[src/rtl/ghost_scheduler_pkg.sv]
// ghost_scheduler_pkg
//   Shared types and helpers for the ghost scheduler.
//   mode_t  : global ghost mode encoding (scatter / chase / frightened).
//   cnt_width : bit width needed to hold values 0..max_val.
package ghost_scheduler_pkg;

    typedef enum logic [1:0] {
        MODE_SCATTER = 2'd0,
        MODE_CHASE   = 2'd1,
        MODE_FRIGHT  = 2'd2
    } mode_t;

    localparam int NUM_GHOSTS = 4;

    function automatic int cnt_width(input int max_val);
        return (max_val < 2) ? 1 : $clog2(max_val + 1);
    endfunction

endpackage

[src/rtl/ghost_scheduler_tick_divider.sv]
// tick_divider
//   Divides the system clock into movement ticks.
//   Ports:
//     clk    in  system clock
//     reset  in  asynchronous active-high reset
//     enable in  count only while high; the count holds while low
//     tick   out high during the cycle whose closing edge wraps the count
//                (i.e. the next rising edge is a tick edge)
module tick_divider
    import ghost_scheduler_pkg::*;
#(
    parameter int DIV = 2500000
) (
    input  logic clk,
    input  logic reset,
    input  logic enable,
    output logic tick
);

    localparam int W = cnt_width(DIV - 1);
    localparam logic [W-1:0] LAST = W'(DIV - 1);

    logic [W-1:0] div_cnt;

    assign tick = enable && (div_cnt == LAST);

    always_ff @(posedge clk or posedge reset) begin
        if (reset) begin
            div_cnt <= '0;
        end else if (enable) begin
            div_cnt <= tick ? '0 : div_cnt + W'(1);
        end
    end

endmodule

[src/rtl/ghost_scheduler.sv]
// ghost_scheduler
//   Central sequencer for the four ghost movement controllers: movement tick
//   generation, per-ghost step strobes, staggered house release and the
//   global scatter / chase / frightened mode machine.
//   Ports:
//     clk           in  system clock
//     reset         in  asynchronous active-high reset
//     enable        in  game running; low freezes all counters and ticks
//     pellet_eaten  in  one-cycle pulse, power pellet consumed
//     ghost_caught  in  one-cycle pulse per ghost, ghost eaten by player
//     mode          out current global mode (mode_t encoding)
//     step_en       out one-cycle strobe per ghost, advance one step
//     released      out ghost has left the house (sticky)
//     frightened    out ghost is vulnerable
//     reverse       out one-cycle pulse, ghost must reverse direction
module ghost_scheduler
    import ghost_scheduler_pkg::*;
#(
    parameter int TICK_DIV      = 2500000,
    parameter int SCATTER_STEPS = 140,
    parameter int CHASE_STEPS   = 400,
    parameter int FRIGHT_STEPS  = 120,
    parameter int RELEASE_GAP   = 60,
    parameter int SCATTER_WAVES = 4
) (
    input  logic       clk,
    input  logic       reset,
    input  logic       enable,
    input  logic       pellet_eaten,
    input  logic [3:0] ghost_caught,
    output logic [1:0] mode,
    output logic [3:0] step_en,
    output logic [3:0] released,
    output logic [3:0] frightened,
    output logic [3:0] reverse
);

    localparam int PHASE_MAX = (SCATTER_STEPS > CHASE_STEPS) ? SCATTER_STEPS : CHASE_STEPS;
    localparam int PHASE_W   = cnt_width(PHASE_MAX);
    localparam int FRIGHT_W  = cnt_width(FRIGHT_STEPS);
    localparam int WAVE_W    = cnt_width(SCATTER_WAVES);
    localparam int ELAP_W    = cnt_width(3 * RELEASE_GAP);

    localparam logic [PHASE_W-1:0]  PH_SCATTER = PHASE_W'(SCATTER_STEPS);
    localparam logic [PHASE_W-1:0]  PH_CHASE   = PHASE_W'(CHASE_STEPS);
    localparam logic [PHASE_W-1:0]  PH_ONE     = PHASE_W'(1);
    localparam logic [FRIGHT_W-1:0] FR_LOAD    = FRIGHT_W'(FRIGHT_STEPS);
    localparam logic [FRIGHT_W-1:0] FR_ONE     = FRIGHT_W'(1);
    localparam logic [WAVE_W-1:0]   WAVE_MAX   = WAVE_W'(SCATTER_WAVES);
    localparam logic [ELAP_W-1:0]   ELAP_MAX   = ELAP_W'(3 * RELEASE_GAP);

    logic tick;

    mode_t               state, state_next;
    mode_t               saved_mode, saved_next;
    logic [PHASE_W-1:0]  phase_cnt, phase_next;
    logic [WAVE_W-1:0]   wave, wave_next;
    logic [FRIGHT_W-1:0] fright_cnt, fright_next;
    logic [ELAP_W-1:0]   elapsed, elapsed_next;
    logic                half, half_next;
    logic [3:0]          released_next, frightened_next, step_next, reverse_next;

    tick_divider #(
        .DIV(TICK_DIV)
    ) u_tick_divider (
        .clk   (clk),
        .reset (reset),
        .enable(enable),
        .tick  (tick)
    );

    assign mode = state;

    always_comb begin
        state_next      = state;
        saved_next      = saved_mode;
        phase_next      = phase_cnt;
        wave_next       = wave;
        fright_next     = fright_cnt;
        elapsed_next    = elapsed;
        half_next       = half;
        released_next   = released;
        frightened_next = frightened;
        step_next       = '0;
        reverse_next    = '0;

        if (enable) begin
            // Step strobe uses the state as it was before this tick edge.
            if (tick) begin
                step_next = released & (~frightened | {4{half}});
            end

            // A pellet takes priority over catches and phase ticks on the same edge.
            if (pellet_eaten) begin
                if (state != MODE_FRIGHT) begin
                    saved_next   = state;
                    reverse_next = released;
                end
                state_next      = MODE_FRIGHT;
                fright_next     = FR_LOAD;
                frightened_next = released;
                half_next       = 1'b0;
            end else if (state == MODE_FRIGHT) begin
                frightened_next = frightened & ~ghost_caught;
                if (tick) begin
                    half_next = ~half;
                    if (fright_cnt == FR_ONE) begin
                        state_next      = saved_mode;
                        frightened_next = '0;
                    end else begin
                        fright_next = fright_cnt - FR_ONE;
                    end
                end
            end else if (tick) begin
                case (state)
                    MODE_SCATTER: begin
                        if (phase_cnt == PH_ONE) begin
                            state_next   = MODE_CHASE;
                            phase_next   = PH_CHASE;
                            wave_next    = wave + WAVE_W'(1);
                            reverse_next = released;
                        end else begin
                            phase_next = phase_cnt - PH_ONE;
                        end
                    end
                    MODE_CHASE: begin
                        // Once all scatter waves are spent, chase is permanent.
                        if (wave < WAVE_MAX) begin
                            if (phase_cnt == PH_ONE) begin
                                state_next   = MODE_SCATTER;
                                phase_next   = PH_SCATTER;
                                reverse_next = released;
                            end else begin
                                phase_next = phase_cnt - PH_ONE;
                            end
                        end
                    end
                    default: ;
                endcase
            end

            // Release schedule runs on game time regardless of mode.
            if (tick) begin
                if (elapsed != ELAP_MAX) begin
                    elapsed_next = elapsed + ELAP_W'(1);
                end
                for (int i = 0; i < 4; i++) begin
                    if (elapsed_next >= ELAP_W'(i * RELEASE_GAP)) begin
                        released_next[i] = 1'b1;
                    end
                end
            end
        end
    end

    always_ff @(posedge clk or posedge reset) begin
        if (reset) begin
            state      <= MODE_SCATTER;
            saved_mode <= MODE_SCATTER;
            phase_cnt  <= PH_SCATTER;
            wave       <= '0;
            fright_cnt <= '0;
            elapsed    <= '0;
            half       <= 1'b0;
            released   <= 4'b0001;
            frightened <= '0;
            step_en    <= '0;
            reverse    <= '0;
        end else begin
            state      <= state_next;
            saved_mode <= saved_next;
            phase_cnt  <= phase_next;
            wave       <= wave_next;
            fright_cnt <= fright_next;
            elapsed    <= elapsed_next;
            half       <= half_next;
            released   <= released_next;
            frightened <= frightened_next;
            step_en    <= step_next;
            reverse    <= reverse_next;
        end
    end

endmodule

[config.mk]
export PLATFORM = ihp-sg13g2
export DESIGN_NAME = ghost_scheduler
export DESIGN_NICKNAME = d
export VERILOG_FILES = /design/src/rtl/ghost_scheduler_pkg.sv /design/src/rtl/ghost_scheduler_tick_divider.sv /design/src/rtl/ghost_scheduler.sv
export SDC_FILE = /design/constraint.sdc
export NUM_CORES = 1
export LEC_CHECK = 0
export ABC_AREA = 1
export BUFFER_PORTS_ARGS = -buffer_cell sg13g2_buf_2
export CAP_MARGIN = 20
export CELL_PAD_IN_SITES_DETAIL_PLACEMENT = 0
export CELL_PAD_IN_SITES_GLOBAL_PLACEMENT = 2
export CORE_MARGIN = 18
export CORE_UTILIZATION = 40
export CTS_BUF_LIST = sg13g2_buf_4 sg13g2_buf_8 sg13g2_buf_16
export CTS_CLUSTER_SIZE = 5
export DETAILED_ROUTE_END_ITERATION = 7
export GPL_TIMING_DRIVEN = 0
export PLACE_DENSITY = 0.87
export REMOVE_ABC_BUFFERS = 1
export SLEW_MARGIN = 20
export SYNTH_ARGS = -nofsm -noshare
export SYNTH_HDL_FRONTEND = slang
export SYNTH_SLANG_ARGS = --single-unit
[constraint.sdc]
create_clock -name clk -period 2.6 [get_ports clk]
set_input_delay 0.39 -clock clk [delete_from_list [all_inputs] [get_ports clk]]
set_output_delay 0.39 -clock clk [all_outputs]
set_load 0.01 [all_outputs]
==> out/metrics.yaml, run 1 <==
critical_path:
  worstSetupEndpointType: "flip-flop"
  worstPathRequired_ns: 2.93
  arrival_ns: 1.94
  crit_fanout: 8
  critPathKind: "flip-flop to flip-flop"
  crit_path_start_kind: "flip-flop"
sta:
  period_share_pct: 61.9
  fmax_mhz: 621
  hold_violations: 0
  drv_fanout: 1
  fin_ws_ns: 0.991
  worst_pin_slew_ns: 0.450
  skew_ns: 0.00595
  rsz0062_at_grt: "no"
  drv_slew: 0
  finalSetupViolCount: 0
  finalSetupTns_ns: 0
  slew_headroom_pct: 82.1
  finalCriticalPeriod_ns: 1.61
  holdWs_ns: 0.178
drt:
  antenna_left: 0
  drt_iter0_drc: 156
  wl_um: 10300
  viasPerCell: 5.75
  num_vias: 2710
  drt-pass1-iter-count: 4
  wire_per_inst_um: 22.0
  drc: 0
floorplanning:
  die-area_mm2: 0.0259
  io_pins: 26
  nWellTaps: 0
  std_cell_rows: 32
  coreArea_mm2: 0.0150
  initial_core_util_pct: 41.5
  die_y_um: 161
  die_w_um: 161
power:
  peakVddDrop_mv: 7.12
  leakagePower_uw: 0.518
  p_per_area_mw_per_mm2: 436
placed_design:
  hpwlAfterDp_um: 7940
  routabilityCongestion: 0.481
  place_area_mm2: 0.00657
  portBuffers: 24
  dp_slack_ns: 0.589
  dp.cells: 443
global_routing:
  grt_usage_pct: 5.89
  grt_overflow_total: 0
  grt_pass1_wl_um: 17400
  grt_pass1_vias: 2879
  grt_max_degree: 17
  antenna_found_initial: 0
layout:
  areaGrowthSynthToFinish_pct: 18.2
  fin_area_mm2: 0.00737
  fin_nets: 470
  drive_gt1_share_pct: 11.3
  stdcell_count: 471
  antenna_cells: 0
yosys:
  ys_ff_latch: 69
  synth.distinct_cells: 27
  yosysSeqAreaShare_pct: 54.2
  syn_area_mm2: 0.00624
  avgSynthCellArea_um2: 15.5
  ys_warn_count: 1
  synth_cells: 402
clocking:
  cts_resized: 0
  clkLatencyLatePin_ns: 0.46
  ctsHoldBuffers: 0
  path_clk_slew_ns: 0.03
  cts_root_buf: "buf_4"
  cts_tree: "built"
  clock_sinks: 69
  cts_setup_buffers: 0
  h-tree-depth: 4
  clockBufferDepth: 2
  cts_buffers: 17
flow_run:
  max_cap_violations: 0
min_path:
  min_path_type: "input pin to flip-flop"
status:
  violations: "max-fanout violations"
  outcome: "finished, violations left"
area by class of cell:
class / instances / area [um^2]
tie cells: 1 / 7.26
fillers: 883 / 7670
flip-flops and latches: 69 / 3380
multi-input cells: 274 / 2510
repair buffers: 46 / 377
inverters: 53 / 292
clock buffers: 17 / 740
clock inverters: 11 / 59.9
stage by stage:
stage / total power, uW / util (%)
floorplan: 1810 / -
global placement: 1890 / 42.6
detailed placement: 1900 / 43.7
CTS: 3240 / 49.0
global route: 3330 / 49.0
finish: 3210 / 49.0
state kept, by name, summed over array words and instances, names as in the netlist:
| name | count |
|---|---|
| elapsed | 8 |
| saved_mode | 2 |
| frightened | 4 |
| wave | 3 |
| step_en | 4 |
| fright_cnt | 7 |
| released | 3 |
| u_tick_divider.div_cnt | 22 |
| phase_cnt | 9 |
| reverse | 4 |
| mode | 2 |
| half | 1 |
worst max-delay path, stage by stage, from the launching register on:
cell	delay, ns
dfrbpq_1	0.22
nand4_1	0.29
nor2_2	0.14
nand2_2	0.06
buf_1	0.13
buf_1	0.14
nand2_2	0.06
nand2_2	0.07
nor2b_1	0.08
inv_2	0.04
buf_1	0.14
o21ai_1	0.11
cells in the final DEF, fill, tap and decap left out, types with 11 or more instances in the layout:
cell type  count
xnor2_1       19
nand3_1       17
nand4_1       11
nand2_1       55
buf_16        16
o21ai_1       30
buf_2         24
nor2b_1       18
a21oi_1       21
buf_1         22
dfrbpq_1      69
inv_1         62
nor2_1        54
nor3_1        13
cell usage after synthesis, drive strengths merged:
| cell type | n | area share, % |
|---|---|---|
| a21o | 2 | 0.41 |
| a21oi | 21 | 3.1 |
| a22oi | 2 | 0.35 |
| and2 | 2 | 0.29 |
| and3 | 2 | 0.41 |
| buf | 5 | 0.70 |
| dfrbpq | 69 | 54 |
| inv | 53 | 4.7 |
| nand2 | 59 | 7.1 |
| nand2b | 6 | 0.87 |
| nand3 | 17 | 2.5 |
| nand3b | 1 | 0.20 |
| nand4 | 11 | 1.9 |
| nor2 | 55 | 6.5 |
| nor2b | 19 | 2.8 |
| nor3 | 17 | 2.9 |
| nor4 | 6 | 1.0 |
| o21ai | 30 | 4.4 |
| tiehi | 1 | 0.12 |
| xnor2 | 19 | 4.4 |
| xor2 | 5 | 1.2 |
where the power goes:
group          switching [uW]  internal (uW)
Sequential               70.0           1560
Clock                     375            951
Combinational             142            110
Total                     587           2620
per-layer routing:
| metal | up-vias | track usage, % | wire (um) |
|---|---|---|---|
| Metal1 | 1491 | - | - |
| Metal2 | 1192 | 14.8 | 5560 |
| Metal3 | 27 | 9.40 | 4610 |
| Metal4 | 0 | 0 | 173 |
| Metal5 | - | 0 | 0 |
final timing paths:
kind	slack, ns	end	cells past startpoint	startpoint
min	0.18	frightened[0]	4	ghost_caught[0]
min in group asynchronous	0.42	u_tick_divider.div_cnt[7]	4	reset
max reg2reg	0.99	fright_cnt[2]	11	u_tick_divider.div_cnt[3]
max in group asynchronous	1.68	elapsed[2]	6	reset
min reg2reg	0.29	wave[1]	1	wave[1]
max	0.99	fright_cnt[2]	11	u_tick_divider.div_cnt[3]
cells by family after synthesis:
logic type | after synthesis | synth area share, %
AO/OA/AOI/OAI | 55 | 8.17
XOR/XNOR | 24 | 5.59
buffers and inverters | 58 | 5.38
flip-flops | 69 | 54.2
other | 1 | 0.116
AND/OR/NAND/NOR | 195 | 26.5
No activity file was read; power rests on OpenSTA's default activity.
==> run 2, diff against run 1 <==
- ABC_AREA: 1 -> 0
- CORE_UTILIZATION: 40 -> 37
- PLACE_DENSITY: 0.87 -> 0.83
- clock period: 2.6 -> 1.4 ns (I/O delays scaled with it)
==> out/metrics.yaml, run 2 <==
yosys:
  synth_top_area_share_pct: 53.2  # -1.0 points
  synth_top_cell_by_area: "dfrbpq_1"
  synthFlopType: "dfrbpq_1"
  synthXorXnorAreaFrac_pct: 7.77  # +2.2 points
  synthMuxAreaShare_pct: 0.286  # +0.29 points
  synth_area_leaders: "dfrbpq_1, xnor2_1, nor2_1"
  avgSynthCellArea_um2: 17.1  # +10%
  synthTopCellsByCount: "dfrbpq_1, nor2_1, nand2_1, a21oi_1, xnor2_1"
  yosysSeqAreaShare_pct: 53.2  # -1.0 points
  synth_compound_area_share_pct: 7.68  # -0.50 points
  yosysMostFrequentCell: "dfrbpq_1"
  synth_cells: 372  # -7.5%
  ys_ff_latch: 69  # unchanged
  ys_warn_count: 1  # unchanged
  synth.distinct_cells: 33  # +22%
  synth_comb_area_leader: "simple AND/OR/NAND/NOR gates"
  synthSimpleGateAreaFrac_pct: 27.0  # +0.42 points
  syn_area_mm2: 0.00635  # +1.9%
floorplanning:
  die_y_um: 167  # +3.8%
  die-area_mm2: 0.0279  # +7.8%
  coreArea_mm2: 0.0168  # +12%
  std_cell_rows: 34  # +6.3%
  io_pins: 26  # unchanged
  initial_core_util_pct: 37.9  # -3.6 points
  nWellTaps: 0  # unchanged
  die_w_um: 167  # +3.8%
layout:
  largest_reg_flops: 22  # unchanged
  antenna_cells: 0  # unchanged
  fillers: 969  # +9.7%
  drive_gt1_share_pct: 19.4  # +8.1 points
  fin_nets: 463  # -1.5%
  seq_area_mm2: 0.00339  # +0.38%
  areaGrowthSynthToFinish_pct: 25.8
  regMostFlops: "u_tick_divider.div_cnt"
  multi_input_area_mm2: 0.00286  # +14%
  final_common_cell: "dfrbpq_1"
  largest_registers: "u_tick_divider.div_cnt: 22 flops, phase_cnt: 9 flops, elapsed: 8 flops"
  final_cell_mix: "dfrbpq_1, buf_1, nor2_1"
drt:
  drt-pass1-iter-count: 4  # unchanged
  wire_per_inst_um: 25.9  # +18%
  num_vias: 2865  # +5.7%
  drt_iter0_drc: 92  # -41%
  drc: 0  # unchanged
  wl_um: 12000  # +16%
  wl_metal4_um: 182  # +5.2%
  antenna_left: 0  # unchanged
  viasPerCell: 6.17  # +7.3%
  routed-wl-metal3_um: 5050  # +9.5%
  wl_metal2_um: 6790  # +22%
  top_layer_used: "Metal4"
sta:
  fmax_mhz: 729  # +17%
  worst_pin_slew_ns: 0.475  # +0.0254 ns
  period_share_pct: 97.9  # +36 points
  finalCriticalPeriod_ns: 1.37  # -0.238 ns
  slew_headroom_pct: 81.1  # -1.0 points
  rsz0062_at_grt: "yes"
  fin_ws_ns: 0.0290  # -0.962 ns
  finalSetupViolCount: 0  # unchanged
  hold_violations: 0  # unchanged
  skew_ns: 0.00757  # +0.00162 ns
  drv_fanout: 1  # unchanged
  drv_slew: 0  # unchanged
global_routing:
  grt_overflow_total: 0  # unchanged
  grt_pass1_wl_um: 19200  # +11%
  grt_max_degree: 17  # unchanged
  antenna_found_initial: 0  # unchanged
  grt_usage_pct: 5.98  # +0.089 points
  grt_pass1_vias: 2937  # +2.0%
critical_path:
  reg2regPathDepth: 8  # -3
  arrival_ns: 1.70  # -0.24 ns
  crit_fanout: 8  # unchanged
  reg2reg_to: "phase_cnt[6]"
  worstSetupEndpointType: "flip-flop"
  critPathKind: "flip-flop to flip-flop"
  crit_path_start_kind: "flip-flop"
  r2r_slack_ns: 0.03  # -0.96 ns
  worstPathRequired_ns: 1.73  # -1.20 ns
  r2r_start: "u_tick_divider.div_cnt[10]"
status:
  violations: "max-fanout violations"
  outcome: "finished, violations left"
clocking:
  cts_root_buf: "buf_4"
  path_clk_slew_ns: 0.03  # about the same
  clock_sinks: 69  # unchanged
  cts_buffers: 17  # unchanged
  cts_tree: "built"
  clockBufferDepth: 2  # unchanged
  h-tree-depth: 4  # unchanged
  clkLatencyLatePin_ns: 0.46  # about the same
power:
  p_per_area_mw_per_mm2: 697  # +60%
  peakVddDrop_mv: 9.68  # +36%
  leakagePower_uw: 0.601  # +16%
  finalPower_uw: 5580  # +74%
min_path:
  hold_start: "pellet_eaten"
  min_to: "fright_cnt[4]"
  min_path_cells: 4  # unchanged
  min_path_type: "input pin to flip-flop"
placed_design:
  routabilityCongestion: 0.506  # +5.2%
  dp_slack_ns: -1.10  # -1.69 ns
  portBuffers: 24  # unchanged
  hpwlAfterDp_um: 8310  # +4.7%
flow_run:
  max_cap_violations: 0  # unchanged
## run 2: repair_timing
action	CTS	global route
hold buffers	4	0
pin swaps	5	10
gates resized for setup	28	28
setup buffers	8	14
endpoints found under the hold margin	4	0
cloned	0	0
endpoints found under the setup margin	56	36
## run 2: layer usage
metal	global-route usage (%)	vias to the layer above
Metal4	0	0
Metal1	-	1521
Metal3	9.02	36
Metal5	0	-
Metal2	15.7	1308
## run 2: area by class of cell
| class | instances | share of cell area (%) |
|---|---|---|
| clock buffer | 17 | 9.26 |
| clock inverter | 11 | 0.749 |
| inverter | 18 | 1.23 |
| multi-input combinational | 267 | 35.7 |
| sequential | 69 | 42.4 |
| tie | 1 | 0.0908 |
| timing repair buffer | 81 | 10.5 |
## run 2: kinds of logic after synthesis
kind of cell    Yosys count
xor+xnor                 34
other cells               1
simple gates            183
mux                       1
buf+inv                  35
flops                    69
compound gates           49
## run 2: worst max path at each step
stage | startpoint | endpoint | slack, ns | cells past startpoint
after floorplan | u_tick_divider.div_cnt[0] | phase_cnt[6] | -0.51 | 5
after global placement | enable | phase_cnt[6] | -1.61 | 6
after detailed placement | enable | reverse[1] | -1.10 | 11
after CTS | u_tick_divider.div_cnt[1] | reverse[1] | 0.007 | 9
after global routing | u_tick_divider.div_cnt[10] | phase_cnt[6] | -0.04 | 8
final | u_tick_divider.div_cnt[10] | phase_cnt[6] | 0.03 | 8
## run 2: metrics by stage
| stage | hold WS (ns) | TNS (ns) | cells | cell area (um^2) | util [%] |
|---|---|---|---|---|---|
| 2_1_floorplan | 0.256 | -25.94 | 355 | 6200 | - |
| 3_3_place_gp | 0.270 | -110.89 | 379 | 6420 | 38.2 |
| 3_5_place_dp | 0.273 | -47.40 | 411 | 6650 | 39.6 |
| 4_1_cts | 0.0240 | 0 | 450 | 7680 | 45.8 |
| 5_1_grt | 0.0233 | -0.118 | 464 | 8000 | 47.7 |
| 6_report | 0.0395 | 0 | 464 | 8000 | 47.7 |
## run 2: power breakdown
group | internal [uW] | switching (uW)
clock network | 1770 | 710
registers | 2800 | 56.5
logic | 111 | 130
## run 2: worst max-delay path: stages (launching register included)
cell and delay, ns:
dfrbpq_2 0.20, nor2b_2 0.12, and4_1 0.19, nand4_1 0.14, buf_2 0.15, buf_8 0.10, buf_16 0.08, nor4_2 0.14
xor2_1 0.13
==> run 3, diff against run 2 <==
- PLACE_DENSITY: 0.83 -> 0.79
- clock period: 1.4 -> 1.1 ns (I/O delays scaled with it)
==> out/metrics.yaml, run 3 (synthesis gave the netlist of run 2 again) <==
sta:
  hold_violations: 0  # unchanged
  finalCriticalPeriod_ns: 1.34  # -0.0334 ns
  skew_ns: 0.00591  # -0.00166 ns
  worst_pin_slew_ns: 0.475  # -0.000422 ns
  finalSetupTns_ns: -9.17  # -9.17 ns
  slew_headroom_pct: 81.1  # about the same
  period_share_pct: 122  # +24 points
  fin_ws_ns: -0.238  # -0.267 ns
  finalSetupViolCount: 61  # +61
  rsz0062_at_grt: "yes"
  drv_slew: 0  # unchanged
  drv_fanout: 1  # unchanged
  fmax_mhz: 748  # +2.5%
critical_path:
  path_buf_inv: 4  # +1
  cpLargestDelayFamily: "simple AND/OR/NAND/NOR gates"
  arrival_ns: 1.68  # -0.02 ns
  r2r_slack_ns: -0.24  # -0.27 ns
  max_stage_delay_ns: 0.23  # +0.03 ns
  worstPathRequired_ns: 1.44  # -0.29 ns
  crit_path_start_kind: "flip-flop"
  critPathKind: "flip-flop to flip-flop"
  crit_chain: "nand4_1 > buf_2 > nor2_2 > and4_2 > buf_1 > buf_8 > buf_16 > and4_1 > nor3_1"
  crit_fanout: 6  # -2
  worstSetupEndpointType: "flip-flop"
  crit_slowest_cell: "and4_2"
layout:
  multi_input_area_mm2: 0.00305  # +6.8%
  fillers: 924  # -4.6%
  largest_registers: "u_tick_divider.div_cnt: 22 flops, phase_cnt: 9 flops, elapsed: 8 flops"
  areaGrowthSynthToFinish_pct: 37.9
  seq_area_mm2: 0.00340  # +0.16%
  stdcell_count: 496  # +6.9%
  final_cell_mix: "dfrbpq_1, buf_1, buf_2"
  fin_nets: 495  # +6.9%
  largest_reg_flops: 22  # unchanged
  regMostFlops: "u_tick_divider.div_cnt"
  fin_area_mm2: 0.00877  # +9.6%
  drive_gt1_share_pct: 28.8  # +9.4 points
  final_common_cell: "dfrbpq_1"
  antenna_cells: 0  # unchanged
drt:
  wire_per_inst_um: 26.4  # +1.8%
  num_vias: 3096  # +8.1%
  drt_iter0_drc: 153  # +66%
  top_layer_used: "Metal4"
  antenna_left: 0  # unchanged
  drc: 0  # unchanged
  wl_metal4_um: 359  # +97%
  wl_um: 13100  # +8.8%
  viasPerCell: 6.24  # +1.1%
  wl_metal2_um: 7260  # +6.9%
  routed-wl-metal3_um: 5460  # +8.1%
  drt-pass1-iter-count: 4  # unchanged
global_routing:
  grt_pass1_wl_um: 20800  # +8.3%
  grt_pass1_vias: 3215  # +9.5%
  grt_usage_pct: 6.46  # +0.48 points
  grt_overflow_total: 0  # unchanged
  antenna_found_initial: 0  # unchanged
  grt_max_degree: 17  # unchanged
placed_design:
  dp.cells: 408  # -0.73%
  place_area_mm2: 0.00663  # -0.33%
  portBuffers: 24  # unchanged
  hpwlAfterDp_um: 8250  # -0.70%
  routabilityCongestion: 0.492  # -2.8%
clocking:
  cts_tree: "built"
  cts_root_buf: "buf_4"
  cts_buffers: 17  # unchanged
  path_clk_slew_ns: 0.03  # about the same
  clkLatencyLatePin_ns: 0.46  # about the same
  h-tree-depth: 4  # unchanged
  clockBufferDepth: 2  # unchanged
  clock_sinks: 69  # unchanged
floorplanning:
  die_w_um: 167  # unchanged
  std_cell_rows: 34  # unchanged
  initial_core_util_pct: 37.9  # unchanged
  die_y_um: 167  # unchanged
  die-area_mm2: 0.0279  # unchanged
  coreArea_mm2: 0.0168  # unchanged
  io_pins: 26  # unchanged
  nWellTaps: 0  # unchanged
power:
  finalPower_uw: 7170  # +28%
  leakagePower_uw: 0.569  # -5.4%
  peakVddDrop_mv: 10.7  # +10%
  p_per_area_mw_per_mm2: 817  # +17%
status:
  violations: "max-fanout violations, negative setup slack"
  outcome: "finished, violations left"
flow_run:
  max_cap_violations: 0  # unchanged
min_path:
  min_path_type: "input pin to flip-flop"
run 3: repair_timing:
action / 4_1_cts / 5_1_grt
hold endpoints to repair: 6 / 0
endpoints found under the setup margin: 62 / 62
resized for setup: 94 / 30
setup buffers: 36 / 30
pin swaps: 41 / 42
hold buffers: 6 / 0
run 3: layer usage:
metal	GRT usage, %	up-vias
Metal1	-	1585
Metal2	16.6	1449
Metal3	9.97	62
Metal4	0.0489	0
Metal5	0	-
run 3: worst register-to-register path: cells and delay by family (launching register included):
kind,cells,stage delay [ns]
buffers and inverters,4,0.37
DFF,1,0.19
and+or+nand+nor,5,0.65
run 3: power breakdown:
group	switching (uW)	internal, uW
clock	914	2250
sequential	85.5	3570
combinational	181	164
run 3: area by class of cell:
| class | count | share of cell area, % |
|---|---|---|
| multi-input combinational | 267 | 34.8 |
| sequential | 69 | 38.8 |
| inverter | 18 | 1.12 |
| tie | 1 | 0.0828 |
| clock inverter | 11 | 0.683 |
| timing repair buffer | 113 | 16.1 |
| clock buffer | 17 | 8.45 |
run 3: final timing paths:
path | startpoint | end | cells after the start
worst min-delay path | enable | fright_cnt[4] | 4
min in group asynchronous | reset | phase_cnt[6] | 4
worst min register to register | u_tick_divider.div_cnt[1] | u_tick_divider.div_cnt[1] | 1
worst max register to register | u_tick_divider.div_cnt[2] | fright_cnt[4] | 9
max in group asynchronous | reset | reverse[3] | 6
worst max-delay path | u_tick_divider.div_cnt[2] | fright_cnt[4] | 9
run 3: through the flow:
stage / hold slack [ns] / util [%] / worst slack [ns]
floorplan: 0.244 / - / -0.808
global placement: 0.268 / 38.2 / -1.93
detailed placement: 0.273 / 39.5 / -1.47
CTS: 0.0736 / 49.8 / -0.201
global route: 0.0790 / 52.2 / -0.314
finish: 0.0815 / 52.2 / -0.238
